`src/rtl/simon_bs_core_gen.sv`:
```
// simon_bs_core_gen -- bit-serial SIMON block cipher core (N-bit words, 2N-bit block).
//
// Ports:
//   clk, rst_n               clock, synchronous active-low reset
//   data_in/data_valid/data_ready   plaintext stream: y word then x word, LSB first
//   key_in/key_req           one round-key bit per RUN cycle (bit j of round r at cycle r*N+j)
//   ct_out/ct_valid/ct_ready/ct_last  ciphertext stream: y then x, LSB first
//   busy                     high outside IDLE
//   rol8_ext/rol8_out        cross-share S8 tap, only with SIMON_CROSS_SHARE_EN defined
//
// Optional feature macro: SIMON_CROSS_SHARE_EN. When defined, two lockstep instances
// cross-wired through rol8_ext/rol8_out form a 2-share threshold implementation.
//
// One new x bit is produced per RUN cycle and written in place over y[j]; y[j] is not
// read again this round, and x stays untouched until the round boundary, so all
// rotation taps see the round's input x. At bit N-1 the words swap (x' -> x, x -> y).
module simon_bs_core_gen #(
  parameter int N      = 16,
  parameter int ROUNDS = 32
) (
  input  logic clk,
  input  logic rst_n,
  input  logic data_in,
  input  logic data_valid,
  output logic data_ready,
  input  logic key_in,
  output logic key_req,
  output logic ct_out,
  output logic ct_valid,
  input  logic ct_ready,
  output logic ct_last,
`ifdef SIMON_CROSS_SHARE_EN
  input  logic rol8_ext,
  output logic rol8_out,
`endif
  output logic busy
);
  localparam int BW = $clog2(N);
  localparam int RW = (ROUNDS > 1) ? $clog2(ROUNDS) : 1;
  localparam int PW = $clog2(2 * N);
  localparam logic [BW-1:0] BIT_LAST = BW'(N - 1);
  localparam logic [RW-1:0] RND_LAST = RW'(ROUNDS - 1);
  localparam logic [PW-1:0] POS_LAST = PW'(2 * N - 1);

  typedef enum logic [1:0] {S_IDLE, S_LOAD, S_RUN, S_OUT} state_t;

  state_t        r_state, w_next;
  logic [N-1:0]  r_x, r_y;
  logic [BW-1:0] r_bit;
  logic [RW-1:0] r_rnd;
  logic [PW-1:0] r_pos;   // serial position during LOAD and OUT

  logic [N-1:0]  w_r1, w_r2, w_r8, w_y_upd;
  logic          w_in_xfer, w_ct_xfer, w_last, w_cross, w_newbit;

  // Rotated copies of x; indexing them with r_bit gives Sn x [j].
  assign w_r1 = {r_x[N-2:0], r_x[N-1]};
  assign w_r2 = {r_x[N-3:0], r_x[N-1:N-2]};
  assign w_r8 = {r_x[N-9:0], r_x[N-1:N-8]};

`ifdef SIMON_CROSS_SHARE_EN
  // Cross product with the other share's S8 tap completes the shared AND.
  assign w_cross  = w_r1[r_bit] & rol8_ext;
  assign rol8_out = (r_state == S_RUN) ? w_r8[r_bit] : 1'b0;
`else
  assign w_cross  = 1'b0;
`endif

  assign w_newbit = r_y[r_bit] ^ w_r2[r_bit] ^ (w_r1[r_bit] & w_r8[r_bit]) ^ key_in ^ w_cross;

  always_comb begin
    w_y_upd        = r_y;
    w_y_upd[r_bit] = w_newbit;
  end

  assign w_in_xfer = data_valid & data_ready;
  assign w_ct_xfer = ct_valid & ct_ready;
  assign w_last    = (r_pos == POS_LAST);
  assign ct_out    = (r_state == S_OUT) ? r_y[0] : 1'b0;

  always_ff @(posedge clk) begin
    if (!rst_n) r_state <= S_IDLE;
    else        r_state <= w_next;
  end

  always_comb begin
    w_next     = r_state;
    data_ready = 1'b0;
    key_req    = 1'b0;
    ct_valid   = 1'b0;
    ct_last    = 1'b0;
    busy       = 1'b1;
    case (r_state)
      S_IDLE: begin
        data_ready = 1'b1;
        busy       = 1'b0;
        if (data_valid) w_next = S_LOAD;
      end
      S_LOAD: begin
        data_ready = 1'b1;
        if (data_valid && w_last) w_next = S_RUN;
      end
      S_RUN: begin
        key_req = 1'b1;
        if (r_bit == BIT_LAST && r_rnd == RND_LAST) w_next = S_OUT;
      end
      S_OUT: begin
        ct_valid = 1'b1;
        ct_last  = w_last;
        if (ct_ready && w_last) w_next = S_IDLE;
      end
      default: w_next = S_IDLE;
    endcase
  end

  always_ff @(posedge clk) begin
    if (!rst_n) begin
      r_x   <= '0;
      r_y   <= '0;
      r_bit <= '0;
      r_rnd <= '0;
      r_pos <= '0;
    end else begin
      case (r_state)
        S_IDLE, S_LOAD: begin
          if (w_in_xfer) begin
            // {x,y} acts as one 2N-bit right shift register fed at x MSB.
            r_x   <= {data_in, r_x[N-1:1]};
            r_y   <= {r_x[0], r_y[N-1:1]};
            r_pos <= w_last ? '0 : r_pos + 1'b1;
          end
        end
        S_RUN: begin
          if (r_bit == BIT_LAST) begin
            r_bit <= '0;
            r_rnd <= (r_rnd == RND_LAST) ? '0 : r_rnd + 1'b1;
            r_x   <= w_y_upd;
            r_y   <= r_x;
          end else begin
            r_bit <= r_bit + 1'b1;
            r_y   <= w_y_upd;
          end
        end
        S_OUT: begin
          if (w_ct_xfer) begin
            r_x   <= {1'b0, r_x[N-1:1]};
            r_y   <= {r_x[0], r_y[N-1:1]};
            r_pos <= w_last ? '0 : r_pos + 1'b1;
          end
        end
        default: ;
      endcase
    end
  end
endmodule

```
`config.mk`:
```
export PLATFORM = ihp-sg13g2
export DESIGN_NAME = simon_bs_core_gen
export DESIGN_NICKNAME = d
export VERILOG_FILES = /design/src/rtl/simon_bs_core_gen.sv
export SDC_FILE = /design/constraint.sdc
export NUM_CORES = 1
export LEC_CHECK = 0
export ABC_AREA = 1
export ABC_CLOCK_PERIOD_IN_PS = 1600
export BUFFER_PORTS_ARGS = -buffer_cell sg13g2_buf_2
export CAP_MARGIN = 20
export CORE_UTILIZATION = 60
export DETAILED_ROUTE_END_ITERATION = 8
export GPL_TIMING_DRIVEN = 0
export PLACE_DENSITY = 0.84
export SETUP_SLACK_MARGIN = 0.4
export SLEW_MARGIN = 5
export SYNTH_ARGS = -nofsm -noshare
export SYNTH_HDL_FRONTEND = slang
export SYNTH_SLANG_ARGS = --single-unit
```
`constraint.sdc`:
```
create_clock -name clk -period 1.6 [get_ports clk]
set_clock_uncertainty 0.1 [all_clocks]
set_input_delay 0.32 -clock clk [delete_from_list [all_inputs] [get_ports clk]]
set_output_delay 0.32 -clock clk [all_outputs]
set_load 0.02 [all_outputs]
```
# After elaboration in Yosys (flattened, before gate mapping)

Cells that the tools add are included.

Add/sub/neg operators: 3
Order comparisons: 2
Eq/ne operators: 13
Multiplexer cells: 36
Bitwise gates (word level): 6
Reductions and logical operators: 12

Operator list:

| operator                                                                             | number |
|---|---|
| 16-bit two-way mux                                                                   | 6 |
| 16-bit case mux with 3 select lines                                                  | 2 |
| 5-bit two-way mux                                                                    | 4 |
| 1-bit binary-select mux with 4-bit select                                            | 4 |
| 16-bit bitwise mux                                                                   | 1 |
| 1-bit two-way mux                                                                    | 11 |
| 5-bit by 1-bit adder with 5-bit output (second input constant)                       | 2 |
| 5-bit equality test (second input constant)                                          | 2 |
| 2-bit inequality test (second input constant)                                        | 5 |
| 5-bit case mux with 2 select lines                                                   | 1 |
| 2-bit two-way mux                                                                    | 4 |
| 2-bit case mux with 4 select lines                                                   | 1 |
| 3-bit AND reduction                                                                  | 2 |
| 4-bit by 5-bit less-than comparator with 1-bit output (second input constant)        | 1 |
| 4-bit by 1-bit adder with 4-bit output (second input constant)                       | 1 |
| 1-bit demux with 4-bit select                                                        | 1 |
| 2-bit equality test (second input constant)                                          | 2 |
| 4-bit equality test (second input constant)                                          | 1 |
| 4-bit by 1-bit greater-or-equal comparator with 1-bit output (second input constant) | 1 |
| 1-bit logical AND                                                                    | 4 |
| 4-bit two-way mux                                                                    | 1 |
| 2-bit by 1-bit inequality test with 1-bit output (second input constant)             | 2 |
| 2-bit AND reduction                                                                  | 2 |
| 4-bit AND reduction                                                                  | 1 |
| 6 further kinds                                                                      | 10 |

Register bits after elaboration: 48
Input port bits: 6
Output and inout bits: 6
Word-level logic and storage cells: 78

# Depth between registers and ports, before layout

Gate-level depths: netlist of run 1.

Word-level depth: 8
Mapped depth: 18
Gate-level depth less buffers: 16

# Least setup slack after synthesis of run 1

No wires, ideal clock.

Path type: reg2reg
Start: register r_bit[0]
End: register r_x[7]
Library setup time: 0.128 ns
Arrival: 1.276 ns
Required time: 1.372 ns
Setup slack: 0.096 ns
Cell stages (with the launch flop): 18
Path buffers: 5
Cells stage by stage: dfrbpq_1 > buf_8 > buf_16 > buf_16 > nand3_1 > nand2_1 > nor2_1 > nor2_1 > nor2_1 > nand2_2 > xnor2_1 > nand3_1 > buf_4 > buf_8 > nand3_1 > nand3_1 > nand2_1 > a21oi_2

Word-level cells in the longest chain between the ends: 8

Ends and longest elaborated chain:

| item                                                          | line | RTL |
|---|---|---|
| start, declared                                               | 49   | `logic [BW-1:0] r_bit;` |
| start signal, assigned                                        | 140  | `r_bit <= r_bit + 1'b1;` |
| 1-bit binary-select mux with 4-bit select                     | 69   | `assign w_newbit = r_y[r_bit] ^ w_r2[r_bit] ^ (w_r1[r_bit] & w_r8[r_bit]) ^ key_in ^ w_cross;` |
| 1-bit two-way mux (implied by the code)                       | 69   |  |
| 1-bit bitwise XOR / 1-bit bitwise AND (equally long branches) | 69   |  |
| 1-bit bitwise XOR (2 in a row)                                | 69   |  |
| 16-bit bitwise mux                                            | 73   | `w_y_upd[r_bit] = w_newbit;` |
| 16-bit two-way mux                                            | 134  | `if (r_bit == BIT_LAST) begin` |
| 16-bit case mux with 3 select lines                           | 124  | `case (r_state)` |
| end signal, assigned                                          | 128  | `r_x <= {data_in, r_x[N-1:1]};` |
| end signal, assigned                                          | 137  | `r_x <= w_y_upd;` |
| end signal, assigned                                          | 146  | `r_x <= {1'b0, r_x[N-1:1]};` |
| end, declared                                                 | 48   | `logic [N-1:0] r_x, r_y;` |

Parallel ways exist; a longest one is shown, timed or not. The select of a mux whose other input is x is not followed.
A chain may end at the register's enable or synchronous reset.

# Final worst setup path of run 1

Start: register r_bit[0]
End: register r_x[3]

Same word-level chain as after synthesis.

==> qor.yml, run 1 <==
wire_per_inst_um: 28.31
dr_wl_metal3_um: 7851
cts_tree: "built"
placed_area_um2: 7270
start_util: 0.6170
metal2_length_um: 8426
grt.total_usage: 0.1218
drt_pass1_iterations: 5
design_area_um2: 8934
grt_antenna_before_repair: 0
switching_share: 0.3711
ys_seq_area_frac: 0.3585
finalPower_w: 0.005688
reg2regPathDepth: 18
ys_types: 27
viasPerCell: 6.696
syn_avg_cell_area_um2: 12.52
setup_violations: 36
clk_latency_ps: 240
synthCells: 524
hold_viol: 0
nets: 692
io_buffers: 10
die_w_um: 139.6
place.gp.congestion: 0.5020
r2r_start: "r_bit[0]$_SDFFE_PN0P_"
violations: "setup timing"
reg2reg_to: "r_x[3]$_SDFFE_PN0P_"
timing.fmax_mhz: 500.4
powerDensity_nw_per_um2: 636.6
grt_pass1_wl_um: 26810
drv_cap: 0
cp-start-kind: "flop"
postCtsHoldBufs: 0
place_hpwl_um: 11400
gr-total-overflow: 0
slew_headroom: 0.8861
required_ps: 1610
syn_area_um2: 6559
setup_tns_ps: -10020
dr_wl_metal4_um: 3063
rows: 27
synth-seq-cells: 48
seq_power_share: 0.391
r2r_setup_slack_ps: -400
hold_path_class: "reg2reg"
taps: 0
synth.cells.most_frequent: "nand2_1, nor2_1, nand3_1, dfrbpq_1, a21oi_1"
drive_above_1_share: 0.2822
synth.most_common_cell: "nand2_1"
cts_buffers: 9
path_cells: "buf_8 -> buf_16 -> buf_16 -> buf_16 -> buf_16 -> o21ai_1 -> a21oi_1 -> nand3_1 -> nand2_1 -> xnor2_1 -> nand3_1 -> buf_4 -> buf_8 -> buf_16 -> nand3_1 -> nand3_1 -> nand2_1 -> a21oi_2"
clkPwrFrac: 0.101
drv_fanout: 0
critPathKind: "reg2reg"
dp_slack_ps: -710.9
end_kind: "flop"
rsz0062_at_grt: "yes"
ir_drop_mv: 13.37
ios: 12
die_area_um2: 19480
stdcell_count: 691
grt_pass1_vias: 4059
syn2layout_area_growth_pct: 36.21
cts_htree_levels: 3
synth_warnings: 1
path_clk_slew_ps: 60
endpoint: "r_x[3]$_SDFFE_PN0P_"
leakage_nw: 183.7
max_stage_delay_ps: 190
fin_ws_ps: -398.6
path_max_fanout: 8
fin_crit_ps: 1999
synthFlopType: "dfrbpq_1"
wl_um: 19560
critPathSlowestCell: "dfrbpq_2"
clk_path_buf_depth: 2
worst_pin_slew_ps: 285.7
p_comb_frac: 0.509
post-route-period-util: 1.249
p_sw_w: 0.002111
placed_cells: 613
worstPathArrival_ps: 2010
core_um2: 10630
ant_nets: 0
grt_max_degree: 9
drc: 0
num_vias: 4627
root_buffer: "buf_4"
cts_num_sinks: 48
fp.dieH_um: 139.6
internal_power_w: 0.003577
startpoint: "r_bit[0]$_SDFFE_PN0P_"
synth_area_leaders: "dfrbpq_1, nand2_1, nor2_1, nand3_1, a21oi_1"
yosys.area.top_type: "dfrbpq_1"
status: "finished, violations left"
antenna_cells: 0
synth_top_area_share: 0.3585
slew_viol_final: 0
drt-initial-drc-count: 658
crit_top_cell: "buf_16"
-- layer usage --
metal   GRT usage  up-vias  share of wire
Metal1          -     2059              -
Metal2     0.3119     2074           0.43
Metal3     0.1772      457           0.40
Metal4    0.01701       37           0.16
Metal5  0.0001837        -          0.011
-- power groups by stage --
stage               Clock, W  Sequential [W]  Combinational [W]
finish              0.000572         0.00222            0.00289
global route        0.000620         0.00224            0.00305
CTS                 0.000553         0.00220            0.00257
detailed placement         0         0.00222            0.00186
global placement           0         0.00221            0.00170
floorplan                  0         0.00213            0.00134
-- critical path: cells and delay by family, from the launching register on --
family          cells  cell delay [ps]
buf+inv             8              610
simple gates        6              510
compound gates      3              340
flops               1              190
xor+xnor            1              120
-- placed cells by master (no fill, tap or decap) --
cell | Yosys | routed
inv_8 | 0 | 1
buf_1 | 14 | 75
tiehi | 1 | 48
a21oi_2 | 15 | 27
buf_2 | 7 | 23
buf_4 | 3 | 16
dfrbpq_2 | 0 | 7
nor2_1 | 69 | 48
nand2b_1 | 2 | 2
a22oi_1 | 1 | 1
nand4_1 | 1 | 1
o21ai_1 | 34 | 34
nor2b_2 | 0 | 4
nor2_2 | 5 | 26
a21oi_1 | 41 | 29
inv_4 | 3 | 4
nand3_1 | 51 | 51
xnor2_1 | 1 | 1
dfrbpq_1 | 48 | 41
inv_2 | 2 | 10
nand2_2 | 8 | 28
nand2_1 | 129 | 109
nor2b_1 | 7 | 3
nor3_2 | 0 | 11
buf_16 | 3 | 12
a221oi_1 | 17 | 17
nor3_1 | 17 | 6
a21o_1 | 1 | 1
inv_1 | 38 | 28
buf_8 | 5 | 26
and3_1 | 1 | 1
-- cell type report --
cell class	count	area, µm²
plain buffers	32	569.7
clock buffers	16	181.4
fillers	393	1696
inverters	43	286.7
multi-input cells	400	3792
flip-flops and latches	48	2364
tie cells	48	348.4
repair buffers	104	1392
-- cell families after synthesis --
| kind of cell | count (synthesis) | share of synthesized area |
|---|---|---|
| buffers and inverters | 75 | 0.1093 |
| AOI/OAI and AO/OA | 109 | 0.1781 |
| other | 1 | 0.001107 |
| DFF | 48 | 0.3585 |
| and+or+nand+nor | 290 | 0.3508 |
| xor gates and xnor gates | 1 | 0.002213 |
-- how the worst min path moves through the flow --
stage	from	to	slack (ps)	cells past startpoint
6_report	r_rnd[2]$_SDFFE_PN0P_	r_rnd[2]$_SDFFE_PN0P_	240	2
3_5_place_dp	r_pos[3]$_SDFFE_PN0P_	r_pos[3]$_SDFFE_PN0P_	210	2
2_1_floorplan	r_pos[4]$_SDFFE_PN0P_	r_pos[4]$_SDFFE_PN0P_	180	2
5_1_grt	data_in	r_x[15]$_SDFFE_PN0P_	240	3
3_3_place_gp	r_pos[4]$_SDFFE_PN0P_	r_pos[4]$_SDFFE_PN0P_	190	2
4_1_cts	data_in	r_x[15]$_SDFFE_PN0P_	220	3
-- flip-flops by register name, summed over array words and instances, names as in the netlist --
register	cells
r_pos	5
r_rnd	5
r_bit	4
r_x	16
r_state	2
r_y	16
-- stage by stage --
step | utilization | hold slack, ps
3_5_place_dp | 0.6839 | 207.5
5_1_grt | 0.8404 | 238.7
4_1_cts | 0.7938 | 216.1
6_report | 0.8404 | 237.0
2_1_floorplan | - | 184.9
3_3_place_gp | 0.6621 | 194.1
-- timing repair --
item | in CTS | in global routing
cloned | 0 | 0
setup buffers | 46 | 16
setup endpoints to repair | 50 | 50
gates resized for setup | 105 | 67
pin swaps | 26 | 26
(Power assumes the default switching activity.)
==> inputs of run 2 (changes only) <==
--- a/config.mk
+++ b/config.mk
@@ -13,6 +13,7 @@
 export DETAILED_ROUTE_END_ITERATION = 8
 export GPL_TIMING_DRIVEN = 0
 export PLACE_DENSITY = 0.84
+export RECOVER_POWER = 100
 export SETUP_SLACK_MARGIN = 0.4
 export SLEW_MARGIN = 5
 export SYNTH_ARGS = -nofsm -noshare
==> run 2 against run 1 <==
  * The run still ends with setup timing unresolved
  * Register-to-register slack worse by 20 ps
  * Total power down 0.94%
  * Clock power about the same
  * Design area shrank 0.83%
  * Core utilization decreased by 0.70 points
==> qor.yml, run 2 (synthesized netlist as in run 1, its figures left out) <==
status: "finished, violations left"
violations: "setup timing"
whs_path_depth: 2  # unchanged
crit_family: "buffers and inverters"
wire_per_inst_um: 28.31  # about the same
most-common-layout-cells: "nand2_1, buf_1, nor2_1, nand3_1, tiehi"
cts_htree_levels: 3  # unchanged
reg2regPathDepth: 18  # unchanged
cp.depth: 18  # unchanged
path_cells: "buf_8 -> buf_16 -> buf_16 -> buf_16 -> buf_16 -> o21ai_1 -> a21oi_1 -> nand3_1 -> nand2_1 -> xnor2_1 -> nand3_1 -> buf_4 -> buf_8 -> buf_16 -> nand3_1 -> nand3_1 -> nand2_1 -> a21oi_2"
grt_max_degree: 9  # unchanged
whs_ps: 233.1  # -3.944 ps
required_ps: 1610  # about the same
ios: 12  # unchanged
rows: 27  # unchanged
die_w_um: 139.6  # unchanged
place_hpwl_um: 11400  # unchanged
cp.buffers_inverters: 8  # unchanged
clk_path_buf_depth: 2  # unchanged
path_clk_slew_ps: 70  # about the same
crit_top_cell: "buf_16"
grt_antenna_before_repair: 0  # unchanged
layout_commonest_cell: "nand2_1"
grt.total_usage: 0.1218  # unchanged
setup_tns_ps: -10710  # -688.3 ps
cts_buffers: 9  # unchanged
worstPathArrival_ps: 2030  # +20 ps
syn2layout_area_growth_pct: 35.08
clk_latency_ps: 250  # about the same
critPathKind: "reg2reg"
leakage_nw: 184.3  # +0.32%
hold_viol: 0  # unchanged
cts_tree: "built"
postCtsHoldBufs: 0  # unchanged
drv_fanout: 0  # unchanged
drt_pass1_iterations: 5  # unchanged
fin_util: 0.8334  # -0.006997
powerDensity_nw_per_um2: 635.9  # -0.11%
placed_cells: 613  # unchanged
place.gp.congestion: 0.5020  # unchanged
drc: 0  # unchanged
setup_violations: 40  # +11%
post-route-period-util: 1.264  # +0.01441
rsz0062_at_grt: "yes"
die_area_um2: 19480  # unchanged
grt_pass1_wl_um: 26810  # unchanged
drive_above_1_share: 0.2619  # -0.02026
num_vias: 4650  # +0.50%
hold_path_class: "reg2reg"
cp-start-kind: "flop"
taps: 0  # unchanged
timing.fmax_mhz: 494.6  # -1.1%
drv_cap: 0  # unchanged
path_max_fanout: 8  # unchanged
fin_crit_ps: 2022  # +23.05 ps
wl_um: 19560  # about the same
worst_pin_slew_ps: 280.4  # -5.270 ps
grt_pass1_vias: 4059  # unchanged
antenna_cells: 0  # unchanged
gr-total-overflow: 0  # unchanged
slew_headroom: 0.8882  # +0.002101
slew_viol_final: 0  # unchanged
end_kind: "flop"
io_buffers: 10  # unchanged
cts_num_sinks: 48  # unchanged
root_buffer: "buf_4"
max_stage_delay_ps: 190  # about the same
drt-initial-drc-count: 666  # +1.2%
ant_nets: 0  # unchanged
ir_drop_mv: 13.30  # -0.48%
stdcell_count: 691  # unchanged
reg_top3: "r_x x16, r_y x16"
critPathSlowestCell: "dfrbpq_2"
core_um2: 10630  # unchanged
fp.dieH_um: 139.6  # unchanged
viasPerCell: 6.729  # +0.50%
nets: 692  # unchanged
fin_ws_ps: -421.6  # -23.05 ps
start_util: 0.6170  # unchanged
## run 2: changes by cell type in the layout (fill, tap and decap cells not counted), moves of 2 or more
| cell | previous run | this run |
|---|---|---|
| nand2_1 | 109 | 111 |
| nor2_2 | 26 | 22 |
| buf_8 | 26 | 24 |
| dfrbpq_1 | 41 | 43 |
| nor2_1 | 48 | 52 |
| buf_1 | 75 | 77 |
| nand2_2 | 28 | 26 |
| inv_1 | 28 | 30 |
| dfrbpq_2 | 7 | 5 |
## run 2: worst reg2reg max path: stages (launching register included)
cell and delay, ps:
dfrbpq_2 190, buf_8 80, buf_16 70, buf_16 70, buf_16 70, buf_16 70
o21ai_1 160, a21oi_1 110, nand3_1 50, nand2_1 70, xnor2_1 120, nand3_1 120
buf_4 110, buf_8 80, buf_16 80, nand3_1 50, nand3_1 120, nand2_1 100
a21oi_2 70
## run 2: power breakdown
group	internal, W	switching (W)
logic	0.00130	0.00156
clock network	0.000257	0.000313
registers	0.00199	0.000223
## run 2: what timing repair did
| item | 4_1_cts | 5_1_grt |
|---|---|---|
| setup buffers | 46 | 16 |
| setup endpoints to repair | 50 | 50 |
| pin swaps | 26 | 26 |
| gates resized for setup | 105 | 67 |
## run 2: final cells by class
class	instances	area [µm²]
buffer	32	555.2
clock buffer	16	181.4
multi-input combinational	400	3761
timing repair buffer	104	1374
inverter	43	279.4
tie	48	348.4
fill	405	1771
sequential	48	2361
## run 2: final timing paths
kind	slack (ps)	startpoint	end
hold / removal	230	r_rnd[2]$_SDFFE_PN0P_	r_rnd[2]$_SDFFE_PN0P_
setup reg to reg	-420	r_bit[0]$_SDFFE_PN0P_	r_x[3]$_SDFFE_PN0P_
hold reg to reg	230	r_rnd[2]$_SDFFE_PN0P_	r_rnd[2]$_SDFFE_PN0P_
setup / recovery	-420	r_bit[0]$_SDFFE_PN0P_	r_x[3]$_SDFFE_PN0P_
## run 2: stage by stage
stage / power (W) / cell area (µm²) / setup slack, ps
final: 0.005634 / 8860 / -421.6
after global routing: 0.005854 / 8860 / -496.0
after CTS: 0.005323 / 8439 / -278.9
after detailed placement: 0.004080 / 7270 / -710.9
after global placement: 0.003910 / 7038 / -115.1
after floorplan: 0.003476 / 6947 / 109.1
## run 2: layer usage
metal | routed length [µm] | vias to the layer above | track usage
Metal4 | 3156 | 38 | 0.01701
Metal3 | 7804 | 485 | 0.1772
Metal1 | - | 2057 | -
Metal5 | 236 | - | 0.0001837
Metal2 | 8366 | 2070 | 0.3119
==> inputs of run 3 (changes only) <==
--- a/config.mk
+++ b/config.mk
@@ -6,7 +6,7 @@
 export NUM_CORES = 1
 export LEC_CHECK = 0
 export ABC_AREA = 1
-export ABC_CLOCK_PERIOD_IN_PS = 1600
+export ABC_CLOCK_PERIOD_IN_PS = 2100
 export BUFFER_PORTS_ARGS = -buffer_cell sg13g2_buf_2
 export CAP_MARGIN = 20
 export CORE_UTILIZATION = 60
==> constraint.sdc (replaced) <==
create_clock -name clk -period 2.1 [get_ports clk]
set_clock_uncertainty 0.1 [all_clocks]
set_input_delay 0.42 -clock clk [delete_from_list [all_inputs] [get_ports clk]]
set_output_delay 0.42 -clock clk [all_outputs]
set_load 0.02 [all_outputs]
==> run 3 against run 2 <==
  * Critical path type unchanged
  * Design area fell by 13%
  * Largest power group is now sequential cells
  * Total power fell by 34%
  * Sequential power down 24%
  * The run now ends clean
  * Count of clock-buffer cells in the layout down 7
  * Clock power down 38%
  * Core utilization down 11 points
  * Setup slack improved by 580 ps
==> qor.yml, run 3 (synthesized netlist as in run 1, its figures left out) <==
drt_pass1_iterations: 5  # unchanged
ir_drop_mv: 6.241  # -53%
slew_headroom: 0.8992  # +0.01106
status: "completed"
antenna_cells: 0  # unchanged
reg2reg_to: "r_x[7]$_SDFFE_PN0P_"
rows: 27  # unchanged
die_w_um: 139.6  # unchanged
reg_top3: "r_x x16, r_y x16"
ios: 12  # unchanged
num_vias: 4109  # -12%
path_clk_slew_ps: 50  # -20 ps
reg2regPathDepth: 21  # +3
place_hpwl_um: 11710  # +2.7%
timing.fmax_mhz: 514.1  # +3.9%
drv_fanout: 0  # unchanged
required_ps: 2110  # +500 ps
end_kind: "flop"
wl_um: 15600  # -20%
setup_violations: 0  # -100%
finalPower_w: 0.003710  # -34%
drt-initial-drc-count: 570  # -14%
viasPerCell: 6.451  # -4.1%
clk_path_buf_depth: 2  # unchanged
fin_util: 0.7262  # -0.1072
drv_cap: 0  # unchanged
leakage_nw: 217.6  # +18%
placed_area_um2: 7223  # -0.65%
hold_viol: 0  # unchanged
grt_max_degree: 9  # unchanged
dp_slack_ps: -237.1  # +473.8 ps
taps: 0  # unchanged
most-common-layout-cells: "nand2_1, nor2_1, nand3_1, buf_1, tiehi"
worstPathArrival_ps: 1950  # -80 ps
grt_pass1_vias: 3835  # -5.5%
endpoint: "r_x[7]$_SDFFE_PN0P_"
root_buffer: "buf_4"
critPathKind: "reg2reg"
slew_viol_final: 0  # unchanged
io_buffers: 10  # unchanged
place.gp.congestion: 0.5146  # +2.5%
path_max_fanout: 8  # unchanged
die_area_um2: 19480  # unchanged
start_util: 0.6170  # unchanged
drc: 0  # unchanged
powerDensity_nw_per_um2: 480.5  # -24%
min-delay-start: "r_rnd[4]$_SDFFE_PN0P_"
ant_nets: 0  # unchanged
cts_num_sinks: 48  # unchanged
grt_antenna_before_repair: 0  # unchanged
r2r_start: "r_bit[0]$_SDFFE_PN0P_"
cp-start-kind: "flop"
post-route-period-util: 0.9263  # -0.3372
worst_pin_slew_ps: 252.7  # -27.73 ps
r2r_setup_slack_ps: 150  # +580 ps
fin_crit_ps: 1945  # -76.41 ps
wire_per_inst_um: 24.49  # -14%
hold_path_class: "reg2reg"
cts_tree: "built"
nets: 645  # -6.8%
fp.dieH_um: 139.6  # unchanged
fin_ws_ps: 154.8  # +576.4 ps
cts_buffers: 9  # unchanged
setup_tns_ps: 0  # +10710 ps
grt.total_usage: 0.1106  # -0.01123
layout_commonest_cell: "nand2_1"
syn2layout_area_growth_pct: 17.70
cts_htree_levels: 3  # unchanged
clk_latency_ps: 230  # -20 ps
startpoint: "r_bit[0]$_SDFFE_PN0P_"
fillCellCount: 550  # +36%
rsz0062_at_grt: "yes"
design_area_um2: 7720  # -13%
drive_above_1_share: 0.1413  # -0.1207
grt_pass1_wl_um: 24510  # -8.6%
core_um2: 10630  # unchanged
gr-total-overflow: 0  # unchanged
[run 3: cell types whose count changed in the layout (fill, tap and decap cells not counted), sizes merged]
cell	delta
buf	-54
[run 3: repair_timing]
item | CTS | global route
pin swaps | 15 | 15
endpoints found under the setup margin | 41 | 38
hold buffers | 0 | 0
gates resized for setup | 36 | 32
setup buffers | 11 | 4
[run 3: area by class of cell]
cell class	count	area (µm²)	share of cell area
inverter	43	252.2	0.03267
clock buffer	9	130.6	0.01692
multi-input combinational	400	3498	0.4531
timing repair buffer	57	678.6	0.08790
buffer	32	459.0	0.05946
tie	48	348.4	0.04512
sequential	48	2353	0.3048
[run 3: worst min path at each step]
| stage | slack [ps] | cells past startpoint | end |
|---|---|---|---|
| final | 230 | 2 | r_rnd[4]$_SDFFE_PN0P_ |
| after global routing | 240 | 2 | r_state[1]$_SDFFE_PN0P_ |
| after CTS | 220 | 2 | r_rnd[4]$_SDFFE_PN0P_ |
| after detailed placement | 210 | 2 | r_rnd[4]$_SDFFE_PN0P_ |
| after global placement | 190 | 2 | r_pos[4]$_SDFFE_PN0P_ |
| after floorplan | 180 | 2 | r_pos[4]$_SDFFE_PN0P_ |
[run 3: worst max-delay path: stages (launching register included)]
cell	delay [ps]
dfrbpq_1	190
buf_8	90
buf_16	70
buf_16	70
buf_16	70
buf_16	70
buf_1	70
nand2_2	30
nand3_1	70
nor2b_1	80
nor2_1	90
nand2_2	70
nand2_1	50
nand2_2	60
nand3_1	60
buf_4	100
buf_8	70
buf_2	80
nand3_1	120
nand3_1	80
nand2_1	70
a21oi_2	60
[run 3: where the power goes]
| group | internal [W] | switching [W] | total (W) |
|---|---|---|---|
| Combinational | 0.000703 | 0.000969 | 0.00167 |
| Sequential | 0.00151 | 0.000171 | 0.00169 |
| Clock | 0.000158 | 0.000195 | 0.000353 |
[run 3: through the flow]
| step | hold slack, ps | cells |
|---|---|---|
| 6_report | 225.7 | 637 |
| 5_1_grt | 238.1 | 637 |
| 4_1_cts | 223.3 | 633 |
| 3_5_place_dp | 211.8 | 613 |
| 3_3_place_gp | 193.1 | 581 |
| 2_1_floorplan | 184.9 | 571 |
[run 3: per-layer routing]
layer / GRT usage / routed length [µm] / share of wire / vias to the layer above
Metal5: 0 / 127 / 0.0081 / -
Metal4: 0.01198 / 1902 / 0.12 / 19
Metal3: 0.1649 / 6610 / 0.42 / 327
Metal2: 0.2814 / 6957 / 0.45 / 1811
Metal1: - / - / - / 1952
